File: config.mk
export PLATFORM = ihp-sg13g2
export DESIGN_NAME = wb_port_arbiter
export DESIGN_NICKNAME = d
export VERILOG_FILES = /design/src/rtl/wb_port_arbiter.sv
export SDC_FILE = /design/constraint.sdc
export NUM_CORES = 1
export LEC_CHECK = 0
export ABC_AREA = 0
export ABC_CLOCK_PERIOD_IN_PS = 2900
export BUFFER_PORTS_ARGS = -buffer_cell sg13g2_buf_2
export CAP_MARGIN = 20
export CORE_MARGIN = 20
export CORE_UTILIZATION = 60
export DETAILED_ROUTE_END_ITERATION = 16
export GPL_TIMING_DRIVEN = 0
export PLACE_DENSITY = 0.88
export SKIP_LAST_GASP = 1
export SLEW_MARGIN = 20
export SYNTH_ARGS = -nofsm -noshare
export SYNTH_HDL_FRONTEND = slang
export SYNTH_SLANG_ARGS = --single-unit
File: constraint.sdc
create_clock -name i_clk -period 2.9 [get_ports i_clk]
set_input_delay 0.145 -clock i_clk [delete_from_list [all_inputs] [get_ports i_clk]]
set_output_delay 0.145 -clock i_clk [all_outputs]
set_load 0.05 [all_outputs]
File: src/rtl/wb_port_arbiter.sv
// wb_port_arbiter
//   Shares the single register-file write port between the in-order pipeline
//   write-back result and a long-latency unit (LU). LU results are buffered in
//   a small FIFO. The pipeline normally has priority. A forced drain (state
//   FORCE, pipeline stalled) happens when the FIFO fills or its head has lost
//   arbitration STARVE_LIMIT cycles in a row.
//
// Ports
//   i_clk, i_rst_n           clock (rising edge), async active-low reset
//   i_pipe_valid/rd/data     pipeline write-back request (held while stalled)
//   i_lu_valid/rd/data       LU result; pushed when i_lu_valid & o_lu_ready
//   o_lu_ready               FIFO has a free slot (registered count only)
//   o_pipe_stall             pipeline must hold WB and everything upstream
//   o_rf_we/rd/data          registered register-file write port
//   o_fifo_count             FIFO occupancy
module wb_port_arbiter #(
    parameter int DATA_W       = 32,
    parameter int ADDR_W       = 5,
    parameter int FIFO_DEPTH   = 2,
    parameter int STARVE_LIMIT = 4
) (
    input  logic                          i_clk,
    input  logic                          i_rst_n,
    input  logic                          i_pipe_valid,
    input  logic [ADDR_W-1:0]             i_pipe_rd,
    input  logic [DATA_W-1:0]             i_pipe_data,
    input  logic                          i_lu_valid,
    output logic                          o_lu_ready,
    input  logic [ADDR_W-1:0]             i_lu_rd,
    input  logic [DATA_W-1:0]             i_lu_data,
    output logic                          o_pipe_stall,
    output logic                          o_rf_we,
    output logic [ADDR_W-1:0]             o_rf_rd,
    output logic [DATA_W-1:0]             o_rf_data,
    output logic [$clog2(FIFO_DEPTH):0]   o_fifo_count
);

    localparam int CW = $clog2(FIFO_DEPTH) + 1;
    localparam int PW = (FIFO_DEPTH > 1) ? $clog2(FIFO_DEPTH) : 1;
    localparam int SW = $clog2(STARVE_LIMIT + 1);
    localparam int EW = ADDR_W + DATA_W;

    localparam logic [CW-1:0] COUNT_FULL = CW'(FIFO_DEPTH);
    localparam logic [SW-1:0] STARVE_MAX = SW'(STARVE_LIMIT);

    typedef enum logic {NORMAL, FORCE} state_t;

    state_t            state_q, state_d;
    logic [CW-1:0]     count_q, count_d;
    logic [PW-1:0]     wr_ptr_q, wr_ptr_d;
    logic [PW-1:0]     rd_ptr_q, rd_ptr_d;
    logic [SW-1:0]     starve_q, starve_d;
    logic              rf_we_q, rf_we_d;
    logic [ADDR_W-1:0] rf_rd_q, rf_rd_d;
    logic [DATA_W-1:0] rf_data_q, rf_data_d;
    logic [EW-1:0]     mem_q [FIFO_DEPTH];

    logic              push, pop, grant_pipe;
    logic [ADDR_W-1:0] head_rd;
    logic [DATA_W-1:0] head_data;

    // Ready is derived from the registered count only, so a pop in the same
    // cycle never frees a slot for a push.
    assign o_lu_ready   = (count_q != COUNT_FULL);
    assign o_pipe_stall = (state_q == FORCE);
    assign o_rf_we      = rf_we_q;
    assign o_rf_rd      = rf_rd_q;
    assign o_rf_data    = rf_data_q;
    assign o_fifo_count = count_q;

    assign {head_rd, head_data} = mem_q[rd_ptr_q];

    always_comb begin
        push       = i_lu_valid && o_lu_ready;
        grant_pipe = 1'b0;
        pop        = 1'b0;
        if (state_q == NORMAL) begin
            grant_pipe = i_pipe_valid;
            pop        = !i_pipe_valid && (count_q != '0);
        end else begin
            pop        = (count_q != '0);
        end

        count_d  = count_q + CW'(push) - CW'(pop);
        wr_ptr_d = push ? wr_ptr_q + PW'(1) : wr_ptr_q;
        rd_ptr_d = pop  ? rd_ptr_q + PW'(1) : rd_ptr_q;

        // Lost cycles only accumulate while NORMAL holds a waiting head entry.
        starve_d = '0;
        if (state_q == NORMAL && count_q != '0 && !pop)
            starve_d = (starve_q == STARVE_MAX) ? starve_q : starve_q + SW'(1);

        state_d = state_q;
        if (state_q == NORMAL) begin
            if (count_d == COUNT_FULL || starve_d >= STARVE_MAX)
                state_d = FORCE;
        end else if (count_d == '0) begin
            state_d = NORMAL;
        end

        // Writes to x0 consume the entry but never assert the write enable.
        rf_we_d   = 1'b0;
        rf_rd_d   = rf_rd_q;
        rf_data_d = rf_data_q;
        if (grant_pipe) begin
            rf_we_d   = (i_pipe_rd != '0);
            rf_rd_d   = i_pipe_rd;
            rf_data_d = i_pipe_data;
        end else if (pop) begin
            rf_we_d   = (head_rd != '0);
            rf_rd_d   = head_rd;
            rf_data_d = head_data;
        end
    end

    always_ff @(posedge i_clk or negedge i_rst_n) begin
        if (!i_rst_n) begin
            state_q   <= NORMAL;
            count_q   <= '0;
            wr_ptr_q  <= '0;
            rd_ptr_q  <= '0;
            starve_q  <= '0;
            rf_we_q   <= 1'b0;
            rf_rd_q   <= '0;
            rf_data_q <= '0;
        end else begin
            state_q   <= state_d;
            count_q   <= count_d;
            wr_ptr_q  <= wr_ptr_d;
            rd_ptr_q  <= rd_ptr_d;
            starve_q  <= starve_d;
            rf_we_q   <= rf_we_d;
            rf_rd_q   <= rf_rd_d;
            rf_data_q <= rf_data_d;
        end
    end

    // FIFO storage carries no reset; occupancy is tracked by count/pointers.
    always_ff @(posedge i_clk) begin
        if (push)
            mem_q[wr_ptr_q] <= {i_lu_rd, i_lu_data};
    end

endmodule

# Word-level counts from Yosys, hierarchy flattened
# Memory sizes are Yosys's and may differ from the RTL's.
# Index checks and enable logic that the tools add are counted.
[totals]
ff_bits = 46
latchBits = 0
ramBits = 74
rom_bits = 0
input_bits = 78
output_inout_bits = 42
elab_cells = 46
n_memories = 1
[memory_table]
columns = ["name", "words", "word_bits", "read_ports", "rd_ports_with_merged_regs", "write_ports", "line_no", "rtl"]
rows = [
  ["mem_q", 2, 37, 1, 0, 1, "56", "logic [EW-1:0] mem_q [FIFO_DEPTH];"],
]
[classes]
addsub = 5
n_mul = 0
n_div = 0
magnitude_cmp = 1
n_eq_ne = 3
shifts = 0
mux = 15
bitwise = 1
reduce_logical = 12
[ops]
columns = ["cell", "count"]
rows = [
  ["32-bit 2-to-1 mux", 2],
  ["5-bit 2-to-1 mux", 2],
  ["5-bit nonzero test", 2],
  ["1-bit 2-to-1 mux", 9],
  ["3-bit 2-to-1 mux", 2],
  ["1-bit logical AND", 4],
  ["2-bit nonzero test", 2],
  ["3-bit by 1-bit adder with 3-bit output, second input constant", 1],
  ["3-bit equality test, second input constant", 1],
  ["3-bit greater-or-equal comparator, second input constant", 1],
  ["1-bit adder, second input constant", 2],
  ["2-bit by 1-bit adder with 2-bit output", 1],
  ["2-bit equality test, second input constant", 1],
  ["1-bit logical NOT", 2],
  ["2-bit logical NOT", 1],
  ["2-bit inequality test, second input constant", 1],
  ["2-bit by 1-bit subtractor with 2-bit output", 1],
  ["1-bit logical OR", 1],
  ["1-bit inverter", 1],
]

# Depth between registers and ports, before layout
# Gate-level depths: netlist (run 1).
[logic_depth]
ltp_word = 10
mapped_depth = 7
ltp_nobuf = 4

# Least setup slack after synthesis (run 1)
# Ideal clock, no wire load.
[synth_path]
kind = "register to register"
from = "reg count_q[0] (netlist: o_fifo_count[0])"
to = "mem mem_q[0][10] in the netlist's numbering"
setup_ps = 122
arrival_time_ps = 1144
required_ps = 2778
setup_slack_ps = 1634
stages_incl_launch_ff = 8
path_buffers = 3
period_less_slack_ps = 1266
path_cell_list = "dfrbpq_1 buf_16 nand2b_2 nand2_2 nor2_2 buf_8 buf_16 mux2_1"
[synth_between]
elab_chain_len = 4
[synth_lines]
columns = ["item", "line_no", "rtl"]
rows = [
  ["start, declared", "49", "logic [CW-1:0] count_q, count_d;"],
  ["start signal, assigned", "128", "count_q <= count_d;"],
  ["2-bit inequality test", "64", "assign o_lu_ready = (count_q != COUNT_FULL);"],
  ["net o_lu_ready", "28", "output logic o_lu_ready,"],
  ["1-bit logical AND", "74", "push = i_lu_valid && o_lu_ready;"],
  ["1-bit 2-to-1 mux", "140", "if (push)"],
  ["1-bit 2-to-1 mux (implied by the code)", "141", "mem_q[wr_ptr_q] <= {i_lu_rd, i_lu_data};"],
  ["end, declared", "56", ""],
]
# The timed path passes the listed nets, and every way through them passes these cells.

# Final worst setup path (run 1)
[layout_path]
from = "reg count_q[0] (netlist: o_fifo_count[0])"
to = "mem mem_q[1][9] in the netlist's numbering"
[layout_between]
elab_chain_len = 4
[layout_lines]
columns = ["item", "line_no"]
rows = [
  ["2-bit inequality test", "64"],
  ["1-bit logical AND", "74"],
  ["1-bit 2-to-1 mux", "140"],
  ["1-bit 2-to-1 mux (implied by the code)", "141"],
]
# No other way between the ends.

==> flow_metrics.tcl, run 1 <==
set metrics [dict create \
    min_period_ns 1.93 \
    drv_fanout 1 \
    critPathMaxFanout 8 \
    cp_slowest_stage_delay_ns 0.37 \
    cts_made_buffers 49 \
    ff_latch_area_sq_um 5880 \
    grt_usage_pct 12.0 \
    drv_cap 0 \
    clkLatencyLatePin_ns 0.43 \
    clockPowerShare_pct 16.6 \
    pwr-share-seq_pct 46.0 \
    cts-root-buf "buf_4" \
    port_buffers 118 \
    ios 120 \
    ys_ff_latch 120 \
    syn_to_final_growth_pct 38.8 \
    wl_metal2_microns 14500 \
    critPathTopFamily "buffers and inverters" \
    crit_end "mem_q[1][9]" \
    hp-class "primary input to asynchronous set/reset pin" \
    grt_pass1_vias 5029 \
    utilization_pct 85.1 \
    hpwl_microns 17300 \
    path_depth 9 \
    first_iter_violations 325 \
    setup_viol 0 \
    critical_path.startpoint_type "flip-flop" \
    numClockSinks 120 \
    final_layout_size_suffix_gt1_share_pct 25.8 \
    reg2reg_slack_ns 0.97 \
    metal4_length_microns 1440 \
    path_clk_slew_ns 0.04 \
    tritoncts "built" \
    cts.htree.levels 5 \
    internal-power_mw 5.64 \
    fin_skew_ns 0.00952 \
    drtAntennaViolNets 0 \
    grt_pass1_wl_microns 38300 \
    rsz0062_at_grt "false" \
    ys_seq_area_share_pct 56.9 \
    swShare_pct 29.8 \
    multi_input_area_sq_um 3720 \
    drc 0 \
    core_area_sq_um 16800 \
    crit_slowest_cell "buf_1" \
    synth.distinct_cells 28 \
    crit_type "flip-flop to flip-flop" \
    post-place-ws_ns 1.00 \
    instances_no_fill 819 \
    fin_ws_ns 0.972 \
    end_kind "flip-flop" \
    cp.arrival_ns 2.23 \
    worst_ep_required_time_ns 3.20 \
    synth_area_sq_um 10300 \
    crit-reg2reg-launch "o_fifo_count[0]" \
    post_cts_resized 0 \
    routedWlPerCell_microns 31.2 \
    dieArea_sq_um 29300 \
    num_rows 34 \
    tap_cells 0 \
    syn_inst 458 \
    clockBufferDepth 3 \
    hold_violations 0 \
    diodes 0 \
    worstRegToRegCells 9 \
    tightest_slew_ns 0.460 \
    gp_congestion 0.535 \
    placed_cells_incl_taps 686 \
    worstReg2RegEnd "mem_q[1][9]" \
    nets 891 \
    combPwrFrac_pct 37.4 \
    start_util_pct 61.3 \
    crit_path_frequent_cell "buf_1" \
    grt_max_degree 17 \
    fmaxAchievable_mhz 519 \
    fin_setup_tns_ns 0 \
    viasPerCell 5.91 \
    die_y_microns 171 \
    grt_overflow_total 0 \
    finalCritPeriodShare_pct 66.5 \
    fillers 527 \
    syn_area_per_cell_sq_um 22.6 \
    pwr_density_cell_nw_per_um2 560 \
    ir_drop_mv 4.23 \
    hold_slack_ns 0.120 \
    p_leak_nw 303 \
    wl_metal3_microns 9580 \
    drtPass1Iterations 4 \
    routed_wl_microns 25600 \
    dieWidth_microns 171 \
    slew_violations 0 \
    antenna_found_initial 0 \
    yosys_warnings 1 \
    p_switching_mw 2.39 \
    max-slew-margin-rel_pct 81.6 \
    status "complete, but fails checks" \
    cp.buffers_inverters 6 \
    vias 4842 \
    failed_checks "fanout limit" \
    worstSetupStartpoint "o_fifo_count[0]" \
    crit_chain "buf_16, buf_1, nand2b_2, nand3_1, buf_8, buf_1, buf_16, buf_1, mux2_1" \
]
==> cells in the mapped netlist <==
library cell | number | share of area (%)
inv_1 | 2 | 0.11
nand4_1 | 1 | 0.11
tiehi | 1 | 0.070
or2_1 | 1 | 0.088
a21oi_1 | 41 | 3.6
buf_4 | 8 | 1.1
nand2b_1 | 3 | 0.26
nand3b_1 | 1 | 0.12
nand2_2 | 1 | 0.11
mux2_1 | 104 | 18
nor2b_1 | 40 | 3.5
nand3_1 | 3 | 0.26
nor3_1 | 2 | 0.18
or3_1 | 1 | 0.12
nor4_1 | 4 | 0.42
nand2_1 | 40 | 2.8
nor2_1 | 3 | 0.21
nand2b_2 | 1 | 0.14
buf_16 | 7 | 3.1
dfrbpq_1 | 120 | 57
xor2_1 | 1 | 0.14
mux2_2 | 7 | 1.4
xnor2_1 | 3 | 0.42
buf_8 | 7 | 1.6
o21ai_1 | 42 | 3.7
nor2_2 | 1 | 0.11
buf_2 | 12 | 1.1
a221oi_1 | 1 | 0.14
==> stage by stage <==
step | total power [mW] | cell area (sq um)
after floorplan | 5.72 | 10900
after global placement | 6.30 | 11900
after detailed placement | 6.54 | 12200
after CTS | 7.92 | 14300
after global routing | 8.36 | 14300
final | 8.02 | 14300
==> cell usage in the layout (no fill, tap or decap), types with 2 or more instances in the layout <==
master         Yosys  layout
buf_2             12     130
dfrbpq_1         120     120
mux2_1           104     104
dlygate4sd3_1      0      76
tiehi              1      74
o21ai_1           42      42
buf_4              8      41
a21oi_1           41      41
nand2_1           40      40
nor2b_1           40      40
buf_1              0      37
buf_8              7      23
inv_1              2      10
buf_16             7       7
mux2_2             7       7
nor4_1             4       4
nand2b_1           3       3
nor2_1             3       3
nand3_1            3       3
xnor2_1            3       3
nor3_1             2       2
==> routing by layer <==
metal / vias up / part of all wire, % / global-route usage (%)
Metal5: - / 0.11 / 0
Metal4: 2 / 5.6 / 0.724
Metal3: 199 / 37 / 15.7
Metal2: 2307 / 57 / 33.9
Metal1: 2334 / - / -
==> worst min-delay path by stage <==
| stage | startpoint | end | slack, ns | depth (start not counted) |
|---|---|---|---|---|
| after global placement | starve_q[0] | starve_q[0] | 0.27 | 1 |
| final | i_rst_n | o_rf_data[6] | 0.12 | 2 |
| after global routing | i_rst_n | o_rf_data[6] | 0.07 | 2 |
| after CTS | i_rst_n | o_rf_data[8] | 0.08 | 2 |
| after floorplan | i_rst_n | o_fifo_count[0] | 0.24 | 0 |
| after detailed placement | starve_q[0] | starve_q[0] | 0.29 | 1 |
==> worst reg2reg max path: cells and delay by family (launching register included) <==
family	cells	stage delay [ns]
buffers and inverters	6	1.11
flip-flops	1	0.21
multiplexers	1	0.24
AND/OR/NAND/NOR	2	0.25
==> what timing repair did <==
item                      4_1_cts  5_1_grt
hold endpoints to repair      115        0
setup buffers                   0        0
hold buffers                   76        0
==> final cells by class <==
cell class              instances  area share (%)
flip-flops and latches        120            41.0
multi-input cells             301            26.0
repair buffers                231            18.0
clock buffers                  49            5.97
plain buffers                  34            4.93
tie cells                      74            3.75
clock inverters                 8           0.304
inverters                       2          0.0759
==> registers in the layout, indices dropped and copies added, names as in the netlist <==
name and cells:
o_fifo_count 2, wr_ptr_q 1, rd_ptr_q 1, mem_q 74, o_pipe_stall 1, o_rf_data 32
o_rf_we 1, o_rf_rd 5, starve_q 3
==> cell families after synthesis <==
| kind of cell | Yosys count | share of synthesized area [%] |
|---|---|---|
| xor gates and xnor gates | 4 | 0.562 |
| AOI/OAI and AO/OA | 84 | 7.43 |
| DFF | 120 | 56.9 |
| muxes | 111 | 19.6 |
| and+or+nand+nor | 102 | 8.45 |
| other | 1 | 0.0703 |
| buffers and inverters | 36 | 6.96 |
==> power groups by stage <==
stage,combinational [mW],clock (mW),sequential [mW]
floorplan,1.67,0,4.04
global placement,2.66,0,3.64
detailed placement,2.85,0,3.69
CTS,2.94,1.32,3.67
global route,3.18,1.43,3.74
finish,3.00,1.33,3.69
Power figures use the tool's default switching activity.
==> inputs of run 2 (changes only) <==
--- a/config.mk
+++ b/config.mk
@@ -6,14 +6,14 @@
 export NUM_CORES = 1
 export LEC_CHECK = 0
 export ABC_AREA = 0
-export ABC_CLOCK_PERIOD_IN_PS = 2900
+export ABC_CLOCK_PERIOD_IN_PS = 1600
 export BUFFER_PORTS_ARGS = -buffer_cell sg13g2_buf_2
 export CAP_MARGIN = 20
 export CORE_MARGIN = 20
-export CORE_UTILIZATION = 60
+export CORE_UTILIZATION = 50
 export DETAILED_ROUTE_END_ITERATION = 16
 export GPL_TIMING_DRIVEN = 0
-export PLACE_DENSITY = 0.88
+export PLACE_DENSITY = 0.78
 export SKIP_LAST_GASP = 1
 export SLEW_MARGIN = 20
 export SYNTH_ARGS = -nofsm -noshare
==> constraint.sdc (replaced) <==
create_clock -name i_clk -period 1.6 [get_ports i_clk]
set_input_delay 0.08 -clock i_clk [delete_from_list [all_inputs] [get_ports i_clk]]
set_output_delay 0.08 -clock i_clk [all_outputs]
set_load 0.05 [all_outputs]
==> run 2 against run 1 <==
The run still ends with fanout limit unresolved. Clock skew shrank 0.0041 ns. First-iteration DRC count shrank 32%. Wire length shrank 6.6%. Register-to-register slack lost 0.87 ns. Critical path depth grew 1. Sequential cell count is the same. Die area grew 15%. Final area grew 4.7%. Clock power grew to 3.1 times the previous value. Setup slack lost 0.87 ns. Via count shrank 6.4%. Maximum frequency grew 28%. Critical path type unchanged. Critical endpoint is now mem_q[0][28].
==> flow_metrics.tcl, run 2 (synthesis results as in run 1) <==
set metrics [dict create \
    grt_pass1_wl_microns 35900 \
    final_layout_size_suffix_gt1_share_pct 27.1 \
    clkLatencyLatePin_ns 0.37 \
    dieWidth_microns 184 \
    tritoncts "built" \
    cp.arrival_ns 1.74 \
    finalPower_mw 16.2 \
    regMostFlops "mem_q" \
    port_buffers 118 \
    hpwl_microns 17200 \
    critPathTopFamily "buffers and inverters" \
    post-place-ws_ns -0.299 \
    tap_cells 0 \
    gp_congestion 0.548 \
    rsz0062_at_grt "false" \
    grt_pass1_vias 4892 \
    end_kind "flip-flop" \
    slew_violations 0 \
    crit_chain "buf_16, buf_2, nand2b_2, nand2_2, nor2_2, buf_8, buf_4, buf_16, buf_2, mux2_1" \
    crit_slowest_cell "dfrbpq_1" \
    drtPass1Iterations 4 \
    p_leak_nw 479 \
    ir_drop_mv 20.5 \
    grt_overflow_total 0 \
    failed_checks "fanout limit" \
    nets 891 \
    fmaxAchievable_mhz 667 \
    postCtsSetupBuffers 0 \
    status "complete, but fails checks" \
    max-slew-margin-rel_pct 88.2 \
    routedWlPerCell_microns 29.2 \
    clockBufferDepth 3 \
    vias 4532 \
    path_clk_slew_ns 0.02 \
    cts.htree.levels 5 \
    pwr_density_cell_nw_per_um2 1080 \
    finalCritPeriodShare_pct 93.8 \
    hp-class "primary input to asynchronous set/reset pin" \
    layout_commonest_cell "buf_2" \
    drtAntennaViolNets 0 \
    utilization_pct 74.8 \
    hold_slack_ns 0.0807 \
    dieArea_sq_um 33800 \
    drc 0 \
    die_y_microns 184 \
    grt_usage_pct 9.61 \
    final_area_sq_um 15000 \
    largest_register_ffs 74 \
    hold_violations 0 \
    min_period_ns 1.50 \
    worst_ep_required_time_ns 1.84 \
    ios 120 \
    cp_slowest_stage_delay_ns 0.22 \
    diodes 0 \
    mostFrequentLayoutCells "139 x buf_2, 120 x dfrbpq_1, 104 x mux2_1" \
    viasPerCell 5.53 \
    cts_made_buffers 49 \
    placed_cell_area_sq_um 12200 \
    cts-root-buf "buf_8" \
    drv_fanout 1 \
    antenna_found_initial 0 \
    setup_viol 0 \
    crit_type "flip-flop to flip-flop" \
    critPathMaxFanout 8 \
    tightest_slew_ns 0.297 \
    grt_max_degree 17 \
    routed_wl_microns 23900 \
    syn_to_final_growth_pct 45.4 \
    numClockSinks 120 \
    num_rows 37 \
    fin_ws_ns 0.0998 \
    drv_cap 0 \
    start_util_pct 51.5 \
    fin_skew_ns 0.00544 \
    core_area_sq_um 20100 \
    cp.buffers_inverters 6 \
    critical_path.startpoint_type "flip-flop" \
    first_iter_violations 221 \
]
==> run 2: cell count changes in the layout (fill, tap and decap cells not counted) <==
cell and delta:
buf_1 -11, buf_16 +16, buf_2 +9, buf_4 -31, buf_8 +17
==> run 2: repair_timing <==
item	in CTS	in global routing
pin swaps	0	0
endpoints found under the setup margin	54	41
hold endpoints to repair	115	0
gates resized for setup	9	4
hold buffers	76	0
==> run 2: layout make-up <==
cell class                      instances  area (sq um)
Multi-Input combinational cell        301          3720
Sequential cell                       120          5880
Fill cell                             767          5050
Clock buffer                           49          1500
Tie cell                               74           537
Buffer                                 34           708
Clock inverter                          8          43.5
Timing Repair Buffer                  231          2610
Inverter                                2          10.9
==> run 2: final timing paths <==
| check | cells after the start | endpoint | slack [ns] | startpoint |
|---|---|---|---|---|
| worst max-delay path | 10 | mem_q[0][28] | 0.1 | o_fifo_count[0] |
| worst min-delay path | 2 | o_rf_data[8] | 0.08 | i_rst_n |
| worst max register to register | 10 | mem_q[0][28] | 0.1 | o_fifo_count[0] |
| worst min register to register | 1 | starve_q[0] | 0.31 | starve_q[0] |
| max in group asynchronous | 4 | starve_q[0] | 0.95 | i_rst_n |
| min in group i_clk | 3 | o_rf_data[16] | 0.27 | i_pipe_data[16] |
==> run 2: stage by stage <==
stage / TNS, ns / instances
5_1_grt: 0 / 819
2_1_floorplan: 0 / 531
3_3_place_gp: 0 / 649
3_5_place_dp: -10.13 / 686
6_report: 0 / 819
4_1_cts: 0 / 819
==> run 2: per-layer routing <==
layer / global-route usage, % / vias to the layer above / wire (microns)
Metal1: - / 2336 / -
Metal2: 25.2 / 2093 / 13200
Metal3: 14.2 / 103 / 9930
Metal4: 0.376 / 0 / 733
Metal5: 0 / - / 0
==> run 2: report_power, final <==
group          internal (mW)  switching, mW  total [mW]
sequential              6.13          0.534        6.66
clock                   2.97           1.21        4.18
combinational           2.62           2.72        5.34
total                   11.7           4.46        16.2
